===== src/rtl/width_downconv_fifo.sv =====
// Word-in / slice-out FIFO: stores IN_W-bit words, emits OUT_W-bit slices
// with a registered one-cycle read latency and sticky over/underflow flags.
module width_downconv_fifo #(
   parameter int IN_W      = 16,
   parameter int OUT_W     = 1,
   parameter int DEPTH     = 64,
   parameter int MSB_FIRST = 1
) (
   input  logic                                        clk,
   input  logic                                        rst,
   input  logic [IN_W-1:0]                             din,
   input  logic                                        wr_en,
   input  logic                                        rd_en,
   output logic [OUT_W-1:0]                            dout,
   output logic                                        full,
   output logic                                        empty,
   output logic [$clog2(DEPTH*(IN_W/OUT_W)+1)-1:0]     count,
   output logic                                        overflow,
   output logic                                        underflow
);

   localparam int RATIO = IN_W / OUT_W;
   localparam int CW    = $clog2(DEPTH*RATIO+1);
   localparam int AW    = $clog2(DEPTH);
   localparam int WCW   = $clog2(DEPTH+1);
   localparam int SW    = (RATIO > 1) ? $clog2(RATIO) : 1;

   logic [IN_W-1:0]  mem_q [DEPTH];
   logic [AW-1:0]    wptr_q, wptr_d;
   logic [AW-1:0]    rptr_q, rptr_d;
   logic [SW-1:0]    slice_q, slice_d;
   logic [CW-1:0]    count_q, count_d;
   logic [WCW-1:0]   wcnt_q, wcnt_d;
   logic [OUT_W-1:0] dout_q, dout_d;
   logic             ovf_q, ovf_d;
   logic             unf_q, unf_d;

   logic             wr_ok, rd_ok, last;
   logic [IN_W-1:0]  word;
   logic [OUT_W-1:0] slice;

   // Flags come straight from registered state, never from same-cycle requests.
   assign full  = (wcnt_q == WCW'(DEPTH));
   assign empty = (count_q == '0);

   assign wr_ok = wr_en & ~full & ~rst;
   assign rd_ok = rd_en & ~empty & ~rst;
   assign last  = (slice_q == SW'(RATIO-1));

   assign word = mem_q[rptr_q];

   always_comb begin
      slice = '0;
      for (int k = 0; k < RATIO; k++) begin
         if (slice_q == SW'(k)) begin
            slice = (MSB_FIRST != 0) ? word[IN_W-1-k*OUT_W -: OUT_W]
                                     : word[k*OUT_W +: OUT_W];
         end
      end
   end

   always_ff @(posedge clk) begin
      if (wr_ok) begin
         mem_q[wptr_q] <= din;
      end
   end

   always_comb begin
      wptr_d  = wptr_q;
      rptr_d  = rptr_q;
      slice_d = slice_q;
      dout_d  = dout_q;
      count_d = count_q + (wr_ok ? CW'(RATIO) : '0)
                        - (rd_ok ? CW'(1) : '0);
      wcnt_d  = wcnt_q + (wr_ok ? WCW'(1) : '0)
                       - ((rd_ok && last) ? WCW'(1) : '0);
      ovf_d   = ovf_q | (wr_en & full);
      unf_d   = unf_q | (rd_en & empty);
      if (wr_ok) begin
         wptr_d = wptr_q + AW'(1);
      end
      if (rd_ok) begin
         dout_d = slice;
         if (last) begin
            slice_d = '0;
            rptr_d  = rptr_q + AW'(1);
         end else begin
            slice_d = slice_q + SW'(1);
         end
      end
   end

   always_ff @(posedge clk) begin
      if (rst) begin
         wptr_q  <= '0;
         rptr_q  <= '0;
         slice_q <= '0;
         count_q <= '0;
         wcnt_q  <= '0;
         dout_q  <= '0;
         ovf_q   <= 1'b0;
         unf_q   <= 1'b0;
      end else begin
         wptr_q  <= wptr_d;
         rptr_q  <= rptr_d;
         slice_q <= slice_d;
         count_q <= count_d;
         wcnt_q  <= wcnt_d;
         dout_q  <= dout_d;
         ovf_q   <= ovf_d;
         unf_q   <= unf_d;
      end
   end

   assign dout      = dout_q;
   assign count     = count_q;
   assign overflow  = ovf_q;
   assign underflow = unf_q;

endmodule


===== config.mk =====
export PLATFORM = ihp-sg13g2
export DESIGN_NAME = width_downconv_fifo
export DESIGN_NICKNAME = d
export VERILOG_FILES = /design/src/rtl/width_downconv_fifo.sv
export SDC_FILE = /design/constraint.sdc
export NUM_CORES = 1
export LEC_CHECK = 0
export CAP_MARGIN = 40
export CORE_ASPECT_RATIO = 0.75
export CORE_MARGIN = 22
export CORE_UTILIZATION = 45
export DETAILED_ROUTE_END_ITERATION = 6
export DONT_BUFFER_PORTS = 1
export GPL_TIMING_DRIVEN = 1
export SYNTH_ARGS = -nofsm -noshare
export SYNTH_HDL_FRONTEND = slang
export SYNTH_SLANG_ARGS = --single-unit

===== constraint.sdc =====
create_clock -name clk -period 1.6 [get_ports clk]
set_input_delay 0.08 -clock clk [delete_from_list [all_inputs] [get_ports clk]]
set_output_delay 0.08 -clock clk [all_outputs]
set_load 0.02 [all_outputs]

=== Word-level counts from Yosys, hierarchy flattened ===
Memory sizes are Yosys's and may differ from the RTL's. A register that Yosys moved wholly into a read port is not among the register bits.
Cells that the tools add are included.

* Add/sub/neg operators: 7
* $mul: 0
* Div/mod/pow operators: 0
* Order comparisons: 0
* Equal/unequal tests: 16
* Shift operators: 0
* Muxes and demuxes: 25
* Bitwise operators: 11
* Reductions and logical operators: 4

{| class="wikitable"
|+ Operator list
! kind !! number
|-
| $eq 4x4->1 const B || 8
|-
| $mux 1 || 21
|-
| $eq 4x3->1 const B || 4
|-
| $add 6x1->6 const B || 2
|-
| $mux 6 || 2
|-
| $add 11x5->11 || 1
|-
| $logic_not 11->1 || 1
|-
| $sub 11x1->11 || 1
|-
| $eq 4x2->1 const B || 2
|-
| $add 7x1->7 || 1
|-
| $eq 7x7->1 const B || 1
|-
| $sub 7x1->7 || 1
|-
| $and 1x1->1 || 6
|-
| $mux 5 || 1
|-
| $add 4x1->4 const B || 1
|-
| $eq 4x1->1 const B || 1
|-
| $logic_not 4->1 || 1
|-
| $mux 4 || 1
|-
| $not 1->1 || 3
|-
| $or 1x1->1 || 2
|-
| $reduce_and 2->1 || 1
|-
| $logic_and 1x1->1 || 1
|}

* Register bits: 37
* Latch bits: 0
* Bits in writable memories: 1,024
* ROM bits: 0
* Bits of input ports: 20
* Memories kept: 1

{| class="wikitable"
|+ Memories
! name !! depth !! bits a word !! rd ports !! clocked after memory_dff !! wr ports !! line !! source
|-
| mem_q || 64 || 16 || 1 || 1 || 1 || 28 || <nowiki>logic [IN_W-1:0] mem_q [DEPTH];</nowiki>
|}

=== Logic depth before layout (Yosys ltp) ===
Gate-level depths: netlist of run 1.

* Depth in word-level cells: 17
* Mapped depth: 14
* Mapped depth without buffers: 8

=== Worst setup path before layout of run 1 ===
No wires, ideal clock.

* Kind: reg-to-reg
* From: register count_q[0] (netlist: count[0])
* To: register count_q[10] (netlist: count[10])
* Setup time: 0.122 ns
* Data arrival time: 1.510 ns
* Slack: -0.032 ns
* Stages on the path, launching flop included: 13
* Path buffers: 4
* Period minus slack after synthesis: 1.632 ns
* Path through: dfrbpq_1 > buf_8 > nor4_2 > and4_1 > buf_8 > nand3b_1 > buf_8 > nand3_1 > a22oi_1 > buf_2 > mux2_2 > xor2_1 > nor2_1

* Word-level cells in the longest chain between the ends: 6
* Elaborated cells between the ends (all ways): 7
* Those cells by class: 2 x add/sub; 1 x mux; 3 x bitwise; 1 x reduce/logical

{| class="wikitable"
|+ RTL lines
! item !! line !! source
|-
| start: declaration || 32 || <nowiki>logic [CW-1:0] count_q, count_d;</nowiki>
|-
| start signal: assignment || 107 || <nowiki>count_q <= count_d;</nowiki>
|-
| $logic_not 11->1 || 44 || <nowiki>assign empty = (count_q == '0);</nowiki>
|-
| via empty || 16 || <nowiki>output logic empty,</nowiki>
|-
| $not 1->1 || 47 || <nowiki>assign rd_ok = rd_en & ~empty & ~rst;</nowiki>
|-
| $and 1x1->1 (2 in series) || 47 ||
|-
| $mux 1 || 74 || <nowiki>- (rd_ok ? CW'(1) : '0);</nowiki>
|-
| $sub 11x1->11 || 74 ||
|}

The timed path passes the listed nets, and every way through them passes these cells.
A chain may end at the register's enable or synchronous reset.

==> results.py, run 1 <==
metrics = {
    "yosys": {
        "ys_seq_elements": 1067,
        "synth-compound-area-share_pct": 1.934,
        "yosys.area_share.xor_xnor_pct": 0.5183,
        "synthSimpleGateAreaFrac_pct": 3.879,
        "ys_warn_count": 1,
        "synth_comb_area_leader": "multiplexers",
        "ys_seq_area_share_pct": 56.56,
        "synth_area_sq_um": 92420,
        "muxShareOfSynthArea_pct": 31.13,
        "syn-instance-count": 3414,
        "syn_area_per_cell_sq_um": 27.07,
        "ys_types": 39,
        "ys.flop_type": "dfrbpq_1",
    },
    "place": {
        "placed_cells": 4728,
        "gp_congestion": 0.5453,
        "dp_hpwl_mm": 141.8,
        "port_buffers": 0,
        "place_area_sq_um": 104600,
    },
    "grt": {
        "grt_pass1_wl_mm": 288.0,
        "antenna_found_initial": 12,
        "grt_max_degree": 65,
        "grt_pass1_vias": 33573,
        "grt_usage_pct": 10.47,
        "overflow": 0,
    },
    "die": {
        "die_x_um": 567.3,
        "fp.coreArea_sq_um": 203700,
        "n_tap_cell": 0,
        "chipHeight_um": 436.5,
        "die_area_sq_um": 247600,
        "io_pins": 36,
        "initial_core_util_pct": 45.37,
        "placementRows": 103,
    },
    "run": {
        "max_cap_violations": 0,
    },
    "clock_tree": {
        "cts.sinks": 1067,
        "clk_latency_ns": 0.44,
        "clk_pin_slew_ns": 0.03,
        "root_buffer": "buf_16",
        "cts_tree": "built",
        "htree_num_levels": 5,
        "cts-buffers-inserted": 183,
        "clk_path_buf_depth": 4,
    },
    "finish": {
        "final_nets": 5221,
        "drive_gt1_share_pct": 14.96,
        "layout.cells.non_filler": 5218,
        "stdcell_area_sq_um": 118200,
        "syn_to_final_growth_pct": 27.91,
    },
    "pwr": {
        "p_leak_uw": 6.359,
        "ir_worst_vdd_mv": 7.392,
        "powerDensity_nw_per_um2": 559.8,
    },
    "sta": {
        "fin_crit_sh_pct": 123.6,
        "worst_pin_slew_ns": 0.5933,
        "fmax_mhz": 505.7,
        "slew_violations": 0,
        "relSlewSlack_pct": 76.34,
        "setup_violations": 22,
        "min_period_ns": 1.977,
        "layout_setup_ws_ns": -0.3775,
        "finalClockSkew_ns": 0.02363,
        "finalHoldViolations": 0,
        "drv_fanout": 2,
        "rsz0062_at_grt": "true",
    },
    "setup_path": {
        "crit_fanout": 8,
        "arrival_ns": 2.28,
        "cp_data_required_time_ns": 1.90,
        "worst_path_most_repeated_cell": "a221oi_1",
        "startpoint_type": "register",
        "slowest_stage": "dfrbpq_2",
        "cp-end-kind": "register",
        "crit_chain": "buf_16, buf_2, buf_8, buf_16, mux4_1, mux2_1, a22oi_1, a221oi_1, a221oi_1, and3_1, a221oi_1, a21o_1",
        "max_stage_delay_ns": 0.26,
        "critPathKind": "register to register",
    },
    "status": {
        "status": "complete, but fails checks",
        "violations": "max-fanout violations, negative setup slack",
    },
    "drt": {
        "first_pass_iters": 5,
        "wl_metal3_mm": 109.5,
        "vias_per_cell": 6.061,
        "vias": 31624,
        "wl_per_cell_um": 41.57,
        "ant_nets": 0,
        "route.detailed.drc": 0,
        "wl_metal2_mm": 101.8,
        "routed_wl_mm": 216.9,
        "drt-initial-drc-count": 1729,
        "dr_wl_metal4_mm": 4.867,
    },
    "min_path": {
        "min_path_type": "input port to register",
    },
}
[final cells by class]
type	count	area, sq um
diodes	12	65.32
clock buffers	190	8618
fillers	9679	85480
inverters	22	121.6
multi-input cells	1927	34890
flip-flops and latches	1067	52290
tie cells	1067	7744
repair buffers	933	14500
[worst max-delay path, delay by kind of cell (launching register included)]
family	cells	cell delay [ns]
AOI/OAI and AO/OA	5	0.62
and+or+nand+nor	1	0.17
muxes	2	0.38
buffers and inverters	4	0.42
DFF	1	0.26
[cells in the mapped netlist (6+ instances only)]
| cell | n | share of area [%] |
|---|---|---|
| inv_1 | 21 | 0.12 |
| nand3_1 | 30 | 0.29 |
| o21ai_1 | 58 | 0.57 |
| buf_2 | 52 | 0.51 |
| nor2b_1 | 22 | 0.22 |
| dfrbpq_1 | 1067 | 57 |
| a221oi_1 | 26 | 0.41 |
| or4_1 | 6 | 0.094 |
| nor2_1 | 139 | 1.1 |
| and2_1 | 21 | 0.21 |
| nand2b_1 | 43 | 0.42 |
| xor2_1 | 13 | 0.20 |
| nor3_1 | 27 | 0.27 |
| or2_1 | 14 | 0.14 |
| nand4_1 | 10 | 0.12 |
| buf_8 | 91 | 2.3 |
| nand2_1 | 60 | 0.47 |
| mux2_1 | 1065 | 21 |
| buf_4 | 118 | 1.9 |
| nor4_2 | 6 | 0.14 |
| buf_1 | 134 | 1.1 |
| xnor2_1 | 20 | 0.31 |
| nor4_1 | 14 | 0.16 |
| a21o_1 | 8 | 0.11 |
| mux4_1 | 247 | 10 |
| a21oi_1 | 30 | 0.29 |
| a22oi_1 | 47 | 0.55 |
[final timing paths]
kind	end	start	slack, ns	cells after the start
hold / removal	overflow$_SDFF_PP0_	rst	0.09	2
setup / recovery	dout$_SDFFE_PP0P_	register	-0.38	12
setup reg to reg	dout$_SDFFE_PP0P_	register	-0.38	12
hold reg to reg	mem_q[58][15]$_DFFE_PP_	mem_q[58][15]$_DFFE_PP_	0.31	1
[layout by cell type, fill, tap and decap left out, types with 36 or more instances in the layout]
master,instances
a22oi_1,47
buf_1,404
buf_16,271
buf_2,122
buf_4,69
buf_8,219
dfrbpq_1,1058
dlygate4sd3_1,36
mux2_1,1061
mux4_1,247
nand2_1,45
nand2b_1,42
nor2_1,104
nor2_2,39
o21ai_1,58
tiehi,1067
[logic make-up (layout without fill, tap and decap cells)]
| group | after synthesis | in the layout |
|---|---|---|
| other | 1 | 1079 |
| AND/OR/NAND/NOR | 411 | 411 |
| XOR/XNOR | 33 | 33 |
| buffers and inverters | 419 | 1145 |
| AO/OA/AOI/OAI | 169 | 169 |
| flip-flops | 1067 | 1067 |
| multiplexers | 1314 | 1314 |
[power by group]
| group | switching, uW | total (uW) | internal [uW] |
|---|---|---|---|
| logic | 1750 | 2900 | 1140 |
| clock network | 8640 | 25900 | 17300 |
| registers | 287 | 37400 | 37100 |
[through the flow]
step                      util, %  setup WS, ns  TNS [ns]  power, uW  hold slack, ns
after floorplan                 -       0.01322         0      39390          0.2692
after global placement      51.33       -0.7468    -17.90      39750          0.1556
after detailed placement    51.34       -0.6571    -17.47      39780          0.1587
after CTS                   56.18       -0.3354    -43.81      65830         -0.3600
after global routing        58.03       -0.3952    -8.666      67440        0.003646
final                       58.04       -0.3775    -1.130      66180         0.09272
[routing by layer]
metal   vias to the layer above  part of all wire (%)  global-route usage [%]
Metal3                      604                    50                   19.67
Metal4                       66                   2.2                  0.1423
Metal1                    16094                     -                       -
Metal2                    14860                    47                   22.20
Metal5                        -                  0.35                       0
[sequential cells by signal (all words and copies together), names as in the netlist, named ones only]
register,count
underflow,1
count,11
wptr_q,6
overflow,1
dout,1
mem_q,1024
wcnt_q,7
rptr_q,6
slice_q,4
[timing repair]
item,in CTS,in global routing
endpoints found under the hold margin,901,37
setup endpoints to repair,317,650
setup buffers,12,74
resized for setup,71,192
pin swaps,35,47
hold buffers,37,4
cloned,0,0
(Power assumes the default switching activity.)
==> run 2: changes to the inputs <==
--- a/config.mk
+++ b/config.mk
@@ -7,7 +7,7 @@
 export LEC_CHECK = 0
 export CAP_MARGIN = 40
 export CORE_ASPECT_RATIO = 0.75
-export CORE_MARGIN = 22
+export CORE_MARGIN = 30
 export CORE_UTILIZATION = 45
 export DETAILED_ROUTE_END_ITERATION = 6
 export DONT_BUFFER_PORTS = 1
==> run 2 against run 1 <==
Compared with the run above: fmax is 3.1% higher; combinational power about the same; die area up 6.6%; clock-buffer cell count unchanged; setup slack improved by 0.060 ns; global-route usage fell by 0.69 points; flip-flop and latch count unchanged; hold slack worse by 0.37 ns; via count decreased by 0.16%; the run ends with negative hold slack, max-fanout violations, negative setup slack unresolved; clock skew decreased by 0.00083 ns; utilization fell by 0.35 points.
==> results.py, run 2 (synthesized netlist as in run 1, its figures left out) <==
metrics = {
    "grt": {
        "grt_usage_pct": 9.778,
        "grt_pass1_vias": 33589,
        "grt_pass1_wl_mm": 289.0,
        "overflow": 0,
        "grt_max_degree": 65,
        "antenna_found_initial": 13,
    },
    "clock_tree": {
        "clk_pin_slew_ns": 0.03,
        "cts.sinks": 1067,
        "cts_tree": "built",
        "clk_path_buf_depth": 4,
        "root_buffer": "buf_16",
        "htree_num_levels": 5,
        "clk_latency_ns": 0.43,
        "cts-buffers-inserted": 183,
    },
    "setup_path": {
        "crit_chain": "buf_8, buf_1, buf_8, buf_8, mux4_1, mux2_1, a22oi_1, a221oi_1, a221oi_1, and3_1, a221oi_1, a21o_1",
        "r2r_slack_ns": -0.32,
        "arrival_ns": 2.21,
        "cp_data_required_time_ns": 1.89,
        "max_stage_delay_ns": 0.29,
        "slowest_stage": "mux4_1",
        "startpoint_type": "register",
        "r2r-end": "dout$_SDFFE_PP0P_",
        "crit_fanout": 7,
        "critPathKind": "register to register",
        "cp-end-kind": "register",
        "r2r_cells": 12,
    },
    "min_path": {
        "min_path_type": "input port to register",
        "worstHoldPathCells": 1,
        "min_to": "count[1]$_SDFF_PP0_",
        "min_from": "rst",
    },
    "pwr": {
        "p_sw_uw": 10540,
        "pwr-share-seq_pct": 56.5,
        "ir_worst_vdd_mv": 15.74,
        "pwr-share-comb_pct": 4.4,
        "clock_power_share_pct": 39.1,
        "p_leak_uw": 6.376,
        "powerDensity_nw_per_um2": 563.0,
        "p_int_uw": 55550,
        "p_sw_share_pct": 15.95,
    },
    "place": {
        "placed_cells": 4743,
        "port_buffers": 0,
        "dp_hpwl_mm": 143.3,
        "gp_congestion": 0.5119,
        "preCtsSetupSlack_ns": -0.6997,
    },
    "sta": {
        "setup_violations": 89,
        "relSlewSlack_pct": 75.43,
        "setup-tns-final_ns": -2.863,
        "min_period_ns": 1.917,
        "finalHoldViolations": 36,
        "worst_pin_slew_ns": 0.6160,
        "fmax_mhz": 521.6,
        "fin_crit_sh_pct": 119.8,
        "hold_slack_ns": -0.2752,
        "drv_fanout": 2,
        "slew_violations": 0,
        "rsz0062_at_grt": "true",
        "finalClockSkew_ns": 0.02280,
        "layout_setup_ws_ns": -0.3173,
    },
    "die": {
        "io_pins": 36,
        "chipHeight_um": 452.5,
        "placementRows": 103,
        "n_tap_cell": 0,
        "die_area_sq_um": 263900,
        "die_x_um": 583.3,
        "initial_core_util_pct": 45.41,
        "fp.coreArea_sq_um": 203500,
    },
    "drt": {
        "top_layer": "Metal5",
        "drt-initial-drc-count": 1682,
        "wl_metal3_mm": 108.8,
        "vias": 31574,
        "route.detailed.drc": 0,
        "ant_nets": 0,
        "wl_per_cell_um": 41.43,
        "vias_per_cell": 6.067,
        "routed_wl_mm": 215.6,
        "dr_wl_metal4_mm": 5.150,
        "first_pass_iters": 5,
        "wl_metal2_mm": 100.6,
    },
    "finish": {
        "drive_gt1_share_pct": 15.09,
        "final_nets": 5218,
        "layout.cells.non_filler": 5204,
        "largest_reg_flops": 1024,
        "regMostFlops": "mem_q",
        "mostFrequentLayoutCells": "1,067 x tiehi, 1,061 x dfrbpq_1, 1,059 x mux2_1",
        "syn_to_final_growth_pct": 27.02,
        "final_common_cell": "tiehi",
        "fillers": 9709,
        "multi_input_area_sq_um": 35010,
        "regArea_sq_um": 52280,
    },
    "run": {
        "max_cap_violations": 0,
    },
    "status": {
        "violations": "negative hold slack, max-fanout violations, negative setup slack",
        "status": "complete, but fails checks",
    },
}
==> run 2: worst max path at each step <==
| stage | slack, ns | startpoint | cells after the start | end |
|---|---|---|---|---|
| after floorplan | 0.01 | count[6]$_SDFF_PP0_ | 12 | count[10]$_SDFF_PP0_ |
| after detailed placement | -0.70 | register | 13 | dout$_SDFFE_PP0P_ |
| after global placement | -0.49 | register | 12 | dout$_SDFFE_PP0P_ |
| after CTS | -0.32 | register | 12 | dout$_SDFFE_PP0P_ |
| after global routing | -0.41 | register | 10 | dout$_SDFFE_PP0P_ |
| final | -0.32 | register | 12 | dout$_SDFFE_PP0P_ |
==> run 2: per-stage QoR <==
step,hold WS [ns],cell area (sq um),power [uW],utilization (%)
after floorplan,0.2692,100200,39390,-
after global placement,0.1585,104600,39750,51.42
after detailed placement,0.1629,104700,39780,51.43
after CTS,-0.3283,114800,65830,56.43
after global routing,-0.3438,117400,67420,57.68
final,-0.2752,117400,66100,57.68
==> run 2: cell type report <==
type                       instances  share of cell area [%]
timing repair buffer             930                   11.59
tie                             1067                   6.597
inverter                          22                  0.1051
antenna                            1                0.004637
sequential                      1067                   44.54
clock buffer                     190                   7.341
multi-input combinational       1927                   29.82
==> run 2: layer usage <==
metal / up-vias / global-route usage, %
Metal1: 16082 / -
Metal2: 14788 / 20.78
Metal3: 638 / 18.22
Metal4: 66 / 0.1803
Metal5: - / 0.1010
==> run 2: what timing repair did <==
action	in CTS	in global routing
pin swaps	40	42
endpoints found under the hold margin	920	37
hold buffers	37	1
setup buffers	28	48
endpoints found under the setup margin	377	597
resized for setup	89	130
==> run 2: power by group through the flow <==
stage,combinational [uW],sequential [uW],clock (uW)
finish,2930,37300,25800
global route,3190,37400,26900
CTS,2620,37300,25900
detailed placement,2150,37600,0
global placement,2130,37600,0
floorplan,1820,37600,0
==> run 2: worst max-delay path: cells and delay by family (launching register included) <==
family / cells / cell delay [ns]
mux: 2 / 0.43
flops: 1 / 0.20
compound gates: 5 / 0.63
buf+inv: 4 / 0.38
simple gates: 1 / 0.16
